--- config.mk ---
export PLATFORM = ihp-sg13g2
export DESIGN_NAME = ram_access_arbiter
export DESIGN_NICKNAME = d
export VERILOG_FILES = /design/src/rtl/ram_access_arbiter.sv
export SDC_FILE = /design/constraint.sdc
export NUM_CORES = 1
export LEC_CHECK = 0
export BUFFER_PORTS_ARGS = -buffer_cell sg13g2_buf_2
export CAP_MARGIN = 20
export CORE_MARGIN = 25
export CORE_UTILIZATION = 58
export CTS_CLUSTER_DIAMETER = 200
export DETAILED_ROUTE_END_ITERATION = 10
export GPL_TIMING_DRIVEN = 0
export HOLD_SLACK_MARGIN = 0.1
export PLACE_DENSITY = 0.87
export SETUP_SLACK_MARGIN = 0.02
export SLEW_MARGIN = 20
export SYNTH_ARGS = -nofsm -noshare
export SYNTH_HDL_FRONTEND = slang
export SYNTH_SLANG_ARGS = --single-unit
--- constraint.sdc ---
create_clock -name Clk -period 2.4 [get_ports Clk]
set_clock_uncertainty 0.2 [all_clocks]
set_input_delay 0.36 -clock Clk [delete_from_list [all_inputs] [get_ports Clk]]
set_output_delay 0.36 -clock Clk [all_outputs]
set_load 0.01 [all_outputs]
--- src/rtl/ram_access_arbiter.sv ---
// ram_access_arbiter: shares one ram512x8 port between instruction fetch
// and data access with round-robin grants, MFC timeout and alignment checks.
module ram_access_arbiter #(
  parameter int ADDR_W  = 9,
  parameter int TIMEOUT = 15
) (
  input  logic              Clk,
  input  logic              reset,
  input  logic              fetchReq,
  input  logic [ADDR_W-1:0] fetchAddr,
  input  logic              dataReq,
  input  logic [ADDR_W-1:0] dataAddr,
  input  logic              dataRW,
  input  logic [1:0]        dataSize,
  input  logic              ramMFC,
  output logic              ramMFA,
  output logic              ramRW,
  output logic [ADDR_W-1:0] ramAddress,
  output logic [1:0]        ramDataSize,
  output logic              fetchDone,
  output logic              dataDone,
  output logic              irLoad,
  output logic              mdrLoad,
  output logic              busError,
  output logic [1:0]        errCode
);

  typedef enum logic [1:0] {
    IDLE,
    ACCESS,
    RELEASE,
    ERROR
  } state_t;

  localparam logic FETCH = 1'b1;
  localparam logic DATA  = 1'b0;

  localparam logic [1:0] SZ_HALF = 2'b01;
  localparam logic [1:0] SZ_WORD = 2'b10;

  localparam logic [1:0] ERR_NONE  = 2'b00;
  localparam logic [1:0] ERR_TIME  = 2'b01;
  localparam logic [1:0] ERR_ALIGN = 2'b10;

  localparam logic [8:0] LIMIT = 9'(TIMEOUT);

  state_t state;
  state_t state_n;

  logic owner;
  logic owner_n;
  logic last_owner;
  logic last_owner_n;
  logic [7:0] cnt;
  logic [7:0] cnt_n;

  logic [ADDR_W-1:0] addr_n;
  logic              rw_n;
  logic [1:0]        size_n;
  logic [1:0]        err_n;

  logic mfa_n;
  logic fdone_n;
  logic ddone_n;
  logic ir_n;
  logic mdr_n;
  logic berr_n;

  logic              grant_any;
  logic              grant_fetch;
  logic [ADDR_W-1:0] req_addr;
  logic              req_rw;
  logic [1:0]        req_size;
  logic              misaligned;
  logic              cnt_hit;

  assign grant_any = fetchReq | dataReq;

  // On a tie the requester that was not served last wins.
  always_comb begin
    grant_fetch = 1'b0;
    unique case (1'b1)
      fetchReq && dataReq:  grant_fetch = (last_owner != FETCH);
      fetchReq && !dataReq: grant_fetch = 1'b1;
      default:              grant_fetch = 1'b0;
    endcase
  end

  always_comb begin
    req_addr = grant_fetch ? fetchAddr : dataAddr;
    req_rw   = grant_fetch | dataRW;
    req_size = dataSize;
    if (grant_fetch || dataSize == 2'b11) begin
      req_size = SZ_WORD;
    end
  end

  always_comb begin
    misaligned = 1'b0;
    unique case (req_size)
      SZ_WORD: misaligned = |req_addr[1:0];
      SZ_HALF: misaligned = req_addr[0];
      default: misaligned = 1'b0;
    endcase
  end

  // Last ACCESS cycle allowed before the timeout fires.
  assign cnt_hit = ({1'b0, cnt} + 9'd1) == LIMIT;

  always_comb begin
    state_n      = state;
    owner_n      = owner;
    last_owner_n = last_owner;
    cnt_n        = cnt;
    addr_n       = ramAddress;
    rw_n         = ramRW;
    size_n       = ramDataSize;
    err_n        = errCode;
    unique case (state)
      IDLE: begin
        if (grant_any) begin
          owner_n      = grant_fetch;
          last_owner_n = grant_fetch;
          addr_n       = req_addr;
          rw_n         = req_rw;
          size_n       = req_size;
          cnt_n        = 8'd0;
          if (misaligned) begin
            state_n = ERROR;
            err_n   = ERR_ALIGN;
          end else begin
            state_n = ACCESS;
            err_n   = ERR_NONE;
          end
        end
      end
      ACCESS: begin
        cnt_n = cnt + 8'd1;
        if (ramMFC) begin
          state_n = RELEASE;
        end else if (cnt_hit) begin
          state_n = ERROR;
          err_n   = ERR_TIME;
        end
      end
      RELEASE: state_n = IDLE;
      ERROR:   state_n = IDLE;
      default: state_n = IDLE;
    endcase
  end

  // Output flops are loaded with the values of the state being entered.
  always_comb begin
    mfa_n   = (state_n == ACCESS);
    fdone_n = 1'b0;
    ddone_n = 1'b0;
    ir_n    = 1'b0;
    mdr_n   = 1'b0;
    berr_n  = 1'b0;
    if (state_n == RELEASE || state_n == ERROR) begin
      fdone_n = (owner_n == FETCH);
      ddone_n = (owner_n == DATA);
    end
    if (state_n == RELEASE) begin
      ir_n  = (owner_n == FETCH);
      mdr_n = (owner_n == DATA) && rw_n;
    end
    if (state_n == ERROR) begin
      berr_n = 1'b1;
    end
  end

  always_ff @(posedge Clk) begin
    if (reset) begin
      state       <= IDLE;
      owner       <= DATA;
      last_owner  <= DATA;
      cnt         <= 8'd0;
      ramMFA      <= 1'b0;
      ramRW       <= 1'b0;
      ramAddress  <= '0;
      ramDataSize <= 2'b00;
      fetchDone   <= 1'b0;
      dataDone    <= 1'b0;
      irLoad      <= 1'b0;
      mdrLoad     <= 1'b0;
      busError    <= 1'b0;
      errCode     <= ERR_NONE;
    end else begin
      state       <= state_n;
      owner       <= owner_n;
      last_owner  <= last_owner_n;
      cnt         <= cnt_n;
      ramMFA      <= mfa_n;
      ramRW       <= rw_n;
      ramAddress  <= addr_n;
      ramDataSize <= size_n;
      fetchDone   <= fdone_n;
      dataDone    <= ddone_n;
      irLoad      <= ir_n;
      mdrLoad     <= mdr_n;
      busError    <= berr_n;
      errCode     <= err_n;
    end
  end

endmodule

==> results of run 1 <==
-- metrics by stage --
stage	power (W)	utilization
3_3_place_gp	0.000970	0.718
2_1_floorplan	0.000907	-
3_5_place_dp	0.000982	0.733
5_1_grt	0.00128	0.758
6_report	0.00123	0.758
4_1_cts	0.00124	0.758
-- power by group through the flow --
stage          logic [W]  registers, W  clock network [W]
3_5_place_dp    0.000184      0.000798                  0
6_report        0.000185      0.000790           0.000257
3_3_place_gp    0.000174      0.000796                  0
4_1_cts         0.000185      0.000790           0.000262
2_1_floorplan   0.000104      0.000803                  0
5_1_grt         0.000207      0.000793           0.000284
-- routing by layer --
metal	GRT usage	wire length [µm]	part of all wire	vias to the layer above
Metal3	0.0861	2630	0.40	54
Metal1	-	-	-	885
Metal4	0.00119	283	0.043	0
Metal2	0.167	3650	0.56	705
Metal5	0	0	0	-
-- cell families (layout without fill, tap and decap cells) --
logic type,Yosys count,in the layout
and+or+nand+nor,99,99
buffers and inverters,27,91
other,1,32
AOI/OAI and AO/OA,43,43
DFF,32,32
-- layout make-up --
| cell class | instances | share of cell area |
|---|---|---|
| flip-flops and latches | 32 | 0.395 |
| multi-input cells | 142 | 0.346 |
| repair buffers | 55 | 0.121 |
| tie cells | 32 | 0.0585 |
| clock buffers | 9 | 0.0329 |
| plain buffers | 12 | 0.0270 |
| inverters | 15 | 0.0206 |
-- placed cells by master (no fill, tap or decap) --
cell type / netlist / final
sg13g2_and2_1: 9 / 9
sg13g2_or4_1: 1 / 1
sg13g2_nand3b_1: 3 / 3
sg13g2_nor4_1: 2 / 2
sg13g2_inv_1: 15 / 15
sg13g2_nor2b_2: 2 / 2
sg13g2_nor2_1: 21 / 21
sg13g2_buf_8: 1 / 1
sg13g2_o21ai_1: 7 / 7
sg13g2_a221oi_1: 1 / 1
sg13g2_tiehi: 1 / 32
sg13g2_buf_1: 9 / 20
sg13g2_nand2b_1: 4 / 4
sg13g2_nor3_2: 1 / 1
sg13g2_or3_1: 2 / 2
sg13g2_nor2_2: 1 / 1
sg13g2_buf_4: 0 / 9
sg13g2_or2_1: 3 / 3
sg13g2_a22oi_1: 3 / 3
sg13g2_dfrbpq_1: 32 / 32
sg13g2_and3_1: 12 / 12
sg13g2_and4_2: 1 / 1
sg13g2_nand4_1: 4 / 4
sg13g2_a21oi_1: 29 / 29
sg13g2_nand2b_2: 1 / 1
sg13g2_nand2_1: 3 / 3
sg13g2_a21o_1: 3 / 3
sg13g2_nand3_1: 3 / 3
sg13g2_nor2b_1: 2 / 2
sg13g2_nor3_1: 24 / 24
sg13g2_buf_2: 2 / 46
-- worst max-delay path, cell delays in order (launching register included) --
cell             delay [ns]
sg13g2_dfrbpq_1        0.18
sg13g2_buf_8           0.08
sg13g2_buf_1           0.13
sg13g2_nor3_2          0.12
sg13g2_nand4_1         0.27
sg13g2_a21o_1          0.21
sg13g2_a221oi_1        0.17
-- worst paths after layout --
kind / slack, ns / to / from / depth (start not counted)
hold / removal: 0.1 / ramDataSize[0]$_SDFFE_PP0P_ / ramDataSize[0]$_SDFFE_PP0P_ / 2
setup reg to reg: 0.90 / fetchDone$_SDFF_PP0_ / cnt[0]$_SDFFE_PP0P_ / 6
setup / recovery: 0.90 / fetchDone$_SDFF_PP0_ / cnt[0]$_SDFFE_PP0P_ / 6
hold reg to reg: 0.1 / ramDataSize[0]$_SDFFE_PP0P_ / ramDataSize[0]$_SDFFE_PP0P_ / 2
-- sequential cells by signal (all words and copies together) (netlist names), 2 cells and up --
signal,flops
ramAddress,9
cnt,8
errCode,2
ramDataSize,2
state,2
==> flow_summary.ini, run 1 <==
[timing]
worst_slew_pin_slew_ns = 0.263
max_transition_margin = 0.895
grt_setup_unrepaired = no
final-setup-viol-count = 0
portion_of_the_clock_cycle_consumed_by_the_worst_path_in_the_final_layout = 0.625
fanout_violations = 0
final_critical_path_setup_slack_ns = 0.900
final_hold_viol_count = 0
report.final.slew_viol_count = 0
fin_tns_setup_ns = 0
layout_min_cycle_time_ns = 1.50
finalHoldWorstSlack_ns = 0.0988
max_freq_mhz = 667

[drt]
avgRoutedWirePerCell_um = 22.1
drc = 0
drt-total-wl_um = 6560
detail_route.first_pass.iterations = 4
via_count = 1644
drt_iter0_drc = 117
detail_route.vias_per_cell = 5.54
number_of_nets_with_antenna_violations_after_detailed_routing = 0

[power]
p_leak_nw = 100
power.density_nw_per_um2 = 310
internal_power_w = 0.000993
power_frac_clock = 0.209
peak_vdd_ir_mv = 1.52
pwr-share-seq = 0.641
switchingPower_w = 0.000239
share_comb_of_total_power = 0.150
swShare = 0.194

[logic_synthesis]
main_flop_type_after_synthesis = sg13g2_dfrbpq_1
post_synth.cell_area_avg_um2 = 15.5
synth-simple-area-share = 0.307
ys_ff_latch = 32
top_cells_by_area_in_the_synthesized_netlist = sg13g2_dfrbpq_1 50%, sg13g2_a21oi_1 8.4%, sg13g2_nor3_1 6.9%
most_frequent_cell_after_synthesis = sg13g2_dfrbpq_1
synth_comb_area_leader = simple AND/OR/NAND/NOR gates
netlist_area_um2 = 3140
yosysTopAreaCell = sg13g2_dfrbpq_1
synth-seq-area-share = 0.500
ys.warnings.count = 1
yosys-top-cells-count = 32 x sg13g2_dfrbpq_1, 29 x sg13g2_a21oi_1, 24 x sg13g2_nor3_1, 21 x sg13g2_nor2_1, 15 x sg13g2_inv_1
synth_compound_gate_area_share = 0.131
yosys-mux-area-fraction = 0
synthCells = 202
synth_top_cell_area_share = 0.500
synth-xor-area-share = 0
netlist-cell-type-count = 30

[cts]
clk_pin_slew_ns = 0.04
post_cts_resize_count = 0
hold_buffers_post_cts = 0
cts_root_buf = sg13g2_buf_4
cts-htree-levels = 3
clock_sinks = 32
number_of_buffers_created_by_cts = 9
clock_tree_from_tritoncts = done
cts_setup_buffers = 0
clock_tree_buffer_depth = 2
clock_latency_of_the_later_clocked_register_in_the_worst_skew_pair_ns = 0.22

[worst_hold_path]
min_path_type = register to register

[floorplanning]
die-width_um = 124
taps = 0
top_level_ports = 46
effective_utilization_at_floorplan = 0.599
core-area_um2 = 5240
die_area_um2 = 15300
placement_rows = 19
die_h_um = 124

[flow_run]
timing.max_cap.violations = 0

[placed_design]
dp_hpwl_um = 5320
post-place-ws_ns = 0.885
place.detailed.instances = 288
post_dp_cell_area_um2 = 3840
portBuffers = 44
place.gp.congestion = 0.497

[setup_path]
critical_path_required_ns = 2.27
critPathMaxFanout = 8
worstSetupPathType = register to register
critPathCaptureType = register
cp.arrival_ns = 1.37
cp-start-kind = register

[global_routing]
number_of_antenna_violations_at_the_first_check_in_global_routing = 0
vias_in_the_first_global_route = 1646
grt_max_degree = 9
grt_usage = 0.0612
global_route.overflow_total = 0
grt_pass1_wl_um = 10400

[finish]
register_area_um2 = 1570
filler_cells = 248
layout-area-overhead-vs-synth_pct = 26.6
antenna-diode-count = 0
final_cell_count_no_fill = 297
multi_input_area_um2 = 1370
fin_area_um2 = 3970
layout-drive-gt1-share = 0.209
numnets_final = 325

[run_status]
status = completed
(Power assumes the default switching activity.)
==> run 2: changes to the inputs <==
CORE_UTILIZATION = 54   (was 58)
PLACE_DENSITY = 0.81   (was 0.87)
clock period = 1.5 ns   (was 2.4 ns; I/O delays follow)
==> flow_summary.ini, run 2 (synthesis results as in run 1) <==
[setup_path]
worst_path_largest_cell_delay_ns = 0.40
worstSetupPathType = register to register
critical_path_required_ns = 1.40
crit_path_cell_trace = nor2_2 > a21o_1 > nand4_1 > nor4_1 > dlygate4sd3_1
buf_inv_stages_crit_path = 1
critPathMaxFanout = 5
critPathCaptureType = register
cp-start-kind = register
cp.arrival_ns = 1.35
cp_slowest_cell = sg13g2_dlygate4sd3_1
top_cell_family_by_delay_on_the_critical_path = buffers and inverters

[finish]
finalCoreUtilization = 0.793
filler_cells = 226
largest_register = ramAddress
largest_register_ffs = 9
antenna-diode-count = 0
final_cell_count_no_fill = 322
numnets_final = 350
mostFrequentLayoutCells = 47 x sg13g2_buf_2, 32 x sg13g2_tiehi, 30 x sg13g2_dfrbpq_1
reg.largest.list = ramAddress: 9 flops, cnt: 8 flops
commonest_non_fill_non_tap_cell_in_the_layout = sg13g2_buf_2
fin_area_um2 = 4290
layout-drive-gt1-share = 0.202
layout-area-overhead-vs-synth_pct = 36.9

[global_routing]
vias_in_the_first_global_route = 1713
grt_max_degree = 9
global_route.overflow_total = 0
grt_pass1_wl_um = 11000
number_of_antenna_violations_at_the_first_check_in_global_routing = 0
grt_usage = 0.0645

[cts]
number_of_buffers_created_by_cts = 9
clock_sinks = 32
cts-htree-levels = 3
clock_latency_of_the_later_clocked_register_in_the_worst_skew_pair_ns = 0.22
clock_tree_from_tritoncts = done
cts_root_buf = sg13g2_buf_4
clock_tree_buffer_depth = 2
clk_pin_slew_ns = 0.04

[floorplanning]
effective_utilization_at_floorplan = 0.580
die_h_um = 126
die_area_um2 = 15900
core-area_um2 = 5410
taps = 0
top_level_ports = 46
die-width_um = 126
placement_rows = 19

[flow_run]
timing.max_cap.violations = 0

[timing]
report.final.slew_viol_count = 0
max_transition_margin = 0.922
portion_of_the_clock_cycle_consumed_by_the_worst_path_in_the_final_layout = 0.965
max_freq_mhz = 691
final_hold_viol_count = 0
layout_min_cycle_time_ns = 1.45
grt_setup_unrepaired = yes
worst_slew_pin_slew_ns = 0.195
fanout_violations = 0
final-setup-viol-count = 0

[placed_design]
place.gp.congestion = 0.511
post_dp_cell_area_um2 = 3840
portBuffers = 44
dp_hpwl_um = 5260
place.detailed.instances = 288

[drt]
detail_route.first_pass.iterations = 4
drt-total-wl_um = 7180
number_of_nets_with_antenna_violations_after_detailed_routing = 0
avgRoutedWirePerCell_um = 22.3
drc = 0
via_count = 1767
detail_route.vias_per_cell = 5.49
drt_iter0_drc = 141

[power]
peak_vdd_ir_mv = 4.77
power.density_nw_per_um2 = 467
p_leak_nw = 99.5
post-layout-total-power_w = 0.00201

[run_status]
status = completed

[worst_hold_path]
min_path_type = register to register
## run 2: report_power, final
part           switching (W)  total (W)  internal (W)
Combinational       0.000179   0.000337      0.000157
Clock               0.000186   0.000405      0.000219
Sequential         0.0000231    0.00127       0.00124
## run 2: worst min-delay path, cell delays in order, from the launching register on
cell and delay, ns:
sg13g2_dfrbpq_1 0.18, sg13g2_nor2_1 0.06, sg13g2_nor3_1 0.04
## run 2: stage by stage
| step | setup slack, ns | hold WS [ns] | TNS (ns) |
|---|---|---|---|
| after floorplan | 0.345 | 0.0908 | 0 |
| after global placement | 0.197 | 0.0881 | 0 |
| after detailed placement | 0.0886 | 0.0904 | 0 |
| after CTS | 0.0225 | 0.100 | 0 |
| after global routing | -0.0287 | 0.111 | -0.0287 |
| final | 0.0528 | 0.109 | 0 |
## run 2: final timing paths
check                              start                           to  slack [ns]  depth (start not counted)
max                  state[0]$_SDFF_PP0_           mdrLoad$_SDFF_PP0_        0.05                          5
min          ramDataSize[1]$_SDFFE_PP0P_  ramDataSize[1]$_SDFFE_PP0P_        0.11                          2
max reg2reg          state[0]$_SDFF_PP0_           mdrLoad$_SDFF_PP0_        0.05                          5
min reg2reg  ramDataSize[1]$_SDFFE_PP0P_  ramDataSize[1]$_SDFFE_PP0P_        0.11                          2
## run 2: timing repair
action,in CTS,in global routing
setup buffers,0,10
resized for setup,0,3
hold buffers,15,0
hold endpoints to repair,19,0
setup endpoints to repair,0,14
## run 2: layer usage
layer,track usage,wire [µm],up-vias
Metal5,0,24,-
Metal4,0.000586,319,3
Metal3,0.0858,2660,70
Metal2,0.184,4170,765
Metal1,-,-,929
## run 2: final cells by class
cell class | count | area, µm² | share of cell area
clock buffers | 9 | 131 | 0.0304
multi-input cells | 142 | 1370 | 0.320
flip-flops and latches | 32 | 1570 | 0.366
plain buffers | 12 | 107 | 0.0249
repair buffers | 80 | 798 | 0.186
inverters | 15 | 81.6 | 0.0190
tie cells | 32 | 232 | 0.0541
==> run 3: changes to the inputs <==
CORE_MARGIN = 20   (was 25)
==> flow_summary.ini, run 3 (synthesis results as in run 1) <==
[drt]
avgRoutedWirePerCell_um = 20.4
number_of_nets_with_antenna_violations_after_detailed_routing = 0
drt-total-wl_um = 6350
detail_route.first_pass.iterations = 4
detail_route.vias_per_cell = 5.39
via_count = 1681
drt_iter0_drc = 80
drc = 0

[floorplanning]
die_h_um = 116
die-width_um = 116
core-area_um2 = 5450
die_area_um2 = 13500
effective_utilization_at_floorplan = 0.576
taps = 0
placement_rows = 19
top_level_ports = 46

[setup_path]
critical_path_required_ns = 1.40
critPathCaptureType = register
cp-start-kind = input port
cp.arrival_ns = 1.28
critPathMaxFanout = 8
worstSetupPathType = input port to register

[cts]
clock_tree_from_tritoncts = done
clock_tree_buffer_depth = 2
post_cts_resize_count = 0
number_of_buffers_created_by_cts = 9
clock_latency_of_the_later_clocked_register_in_the_worst_skew_pair_ns = 0.22
clock_sinks = 32
cts_root_buf = sg13g2_buf_4
clk_pin_slew_ns = 0.04
cts-htree-levels = 3

[timing]
fanout_violations = 0
report.final.slew_viol_count = 0
grt_setup_unrepaired = no
fin_tns_setup_ns = 0
max_freq_mhz = 721
max_transition_margin = 0.926
worst_slew_pin_slew_ns = 0.187
final_hold_viol_count = 0
final-setup-viol-count = 0
layout_min_cycle_time_ns = 1.39
portion_of_the_clock_cycle_consumed_by_the_worst_path_in_the_final_layout = 0.925

[global_routing]
grt_pass1_wl_um = 10100
vias_in_the_first_global_route = 1640
number_of_antenna_violations_at_the_first_check_in_global_routing = 0
grt_usage = 0.0668
global_route.overflow_total = 0
grt_max_degree = 9

[worst_hold_path]
min_path_type = register to register

[power]
post-layout-total-power_w = 0.00199
peak_vdd_ir_mv = 7.81
power.density_nw_per_um2 = 472
p_leak_nw = 101

[finish]
largest_register = ramAddress
layout-area-overhead-vs-synth_pct = 34.1
reg.largest.list = ramAddress: 9 flops, cnt: 8 flops
numnets_final = 340
final_cell_count_no_fill = 312
layout-drive-gt1-share = 0.199
commonest_non_fill_non_tap_cell_in_the_layout = sg13g2_buf_2
mostFrequentLayoutCells = 46 x sg13g2_buf_2, 32 x sg13g2_dfrbpq_1, 32 x sg13g2_tiehi
largest_register_ffs = 9
antenna-diode-count = 0

[placed_design]
dp_hpwl_um = 4860
place.detailed.instances = 288
portBuffers = 44
place.gp.congestion = 0.529

[flow_run]
timing.max_cap.violations = 0

[run_status]
status = completed
[run 3: final cells by class]
class / instances / area, µm²
sequential: 32 / 1570
clock buffer: 9 / 131
tie: 32 / 232
multi-input combinational: 142 / 1370
buffer: 12 / 107
fill: 253 / 1240
inverter: 15 / 81.6
timing repair buffer: 70 / 715
[run 3: what timing repair did]
action | in CTS | in global routing
setup buffers | 0 | 1
hold buffers | 14 | 0
setup endpoints to repair | 0 | 1
hold endpoints to repair | 19 | 0
[run 3: path summary, 6_finish.rpt]
kind | startpoint | end | slack, ns | depth (start not counted)
max | reset | last_owner$_SDFFE_PP0P_ | 0.11 | 7
min | ramDataSize[0]$_SDFFE_PP0P_ | ramDataSize[0]$_SDFFE_PP0P_ | 0.10 | 2
min reg2reg | ramDataSize[0]$_SDFFE_PP0P_ | ramDataSize[0]$_SDFFE_PP0P_ | 0.10 | 2
max reg2reg | cnt[0]$_SDFFE_PP0P_ | fetchDone$_SDFF_PP0_ | 0.13 | 6
[run 3: critical path, stage by stage]
cell	delay (ns)
sg13g2_dlygate4sd3_1	0.34
sg13g2_buf_2	0.08
sg13g2_buf_1	0.09
sg13g2_buf_1	0.17
sg13g2_buf_1	0.13
sg13g2_buf_1	0.17
sg13g2_nor2_1	0.07
[run 3: per-layer routing]
layer	routed length (µm)	track usage	part of all wire
Metal2	3680	0.187	0.58
Metal3	2510	0.0927	0.39
Metal4	165	0	0.026
Metal5	0	0	0
[run 3: per-stage QoR]
step / utilization / instance area (µm²) / hold slack [ns] / worst slack [ns]
after floorplan: - / 3360 / 0.0908 / 0.345
after global placement: 0.691 / 3760 / 0.0854 / 0.215
after detailed placement: 0.705 / 3840 / 0.0912 / 0.0521
after CTS: 0.771 / 4200 / 0.102 / 0.0360
after global routing: 0.772 / 4210 / 0.111 / 0.0344
final: 0.772 / 4210 / 0.101 / 0.113
[run 3: power by group]
part	switching (W)	internal, W
clock	0.000188	0.000219
sequential	0.0000219	0.00124
combinational	0.000168	0.000148
total	0.000377	0.00161
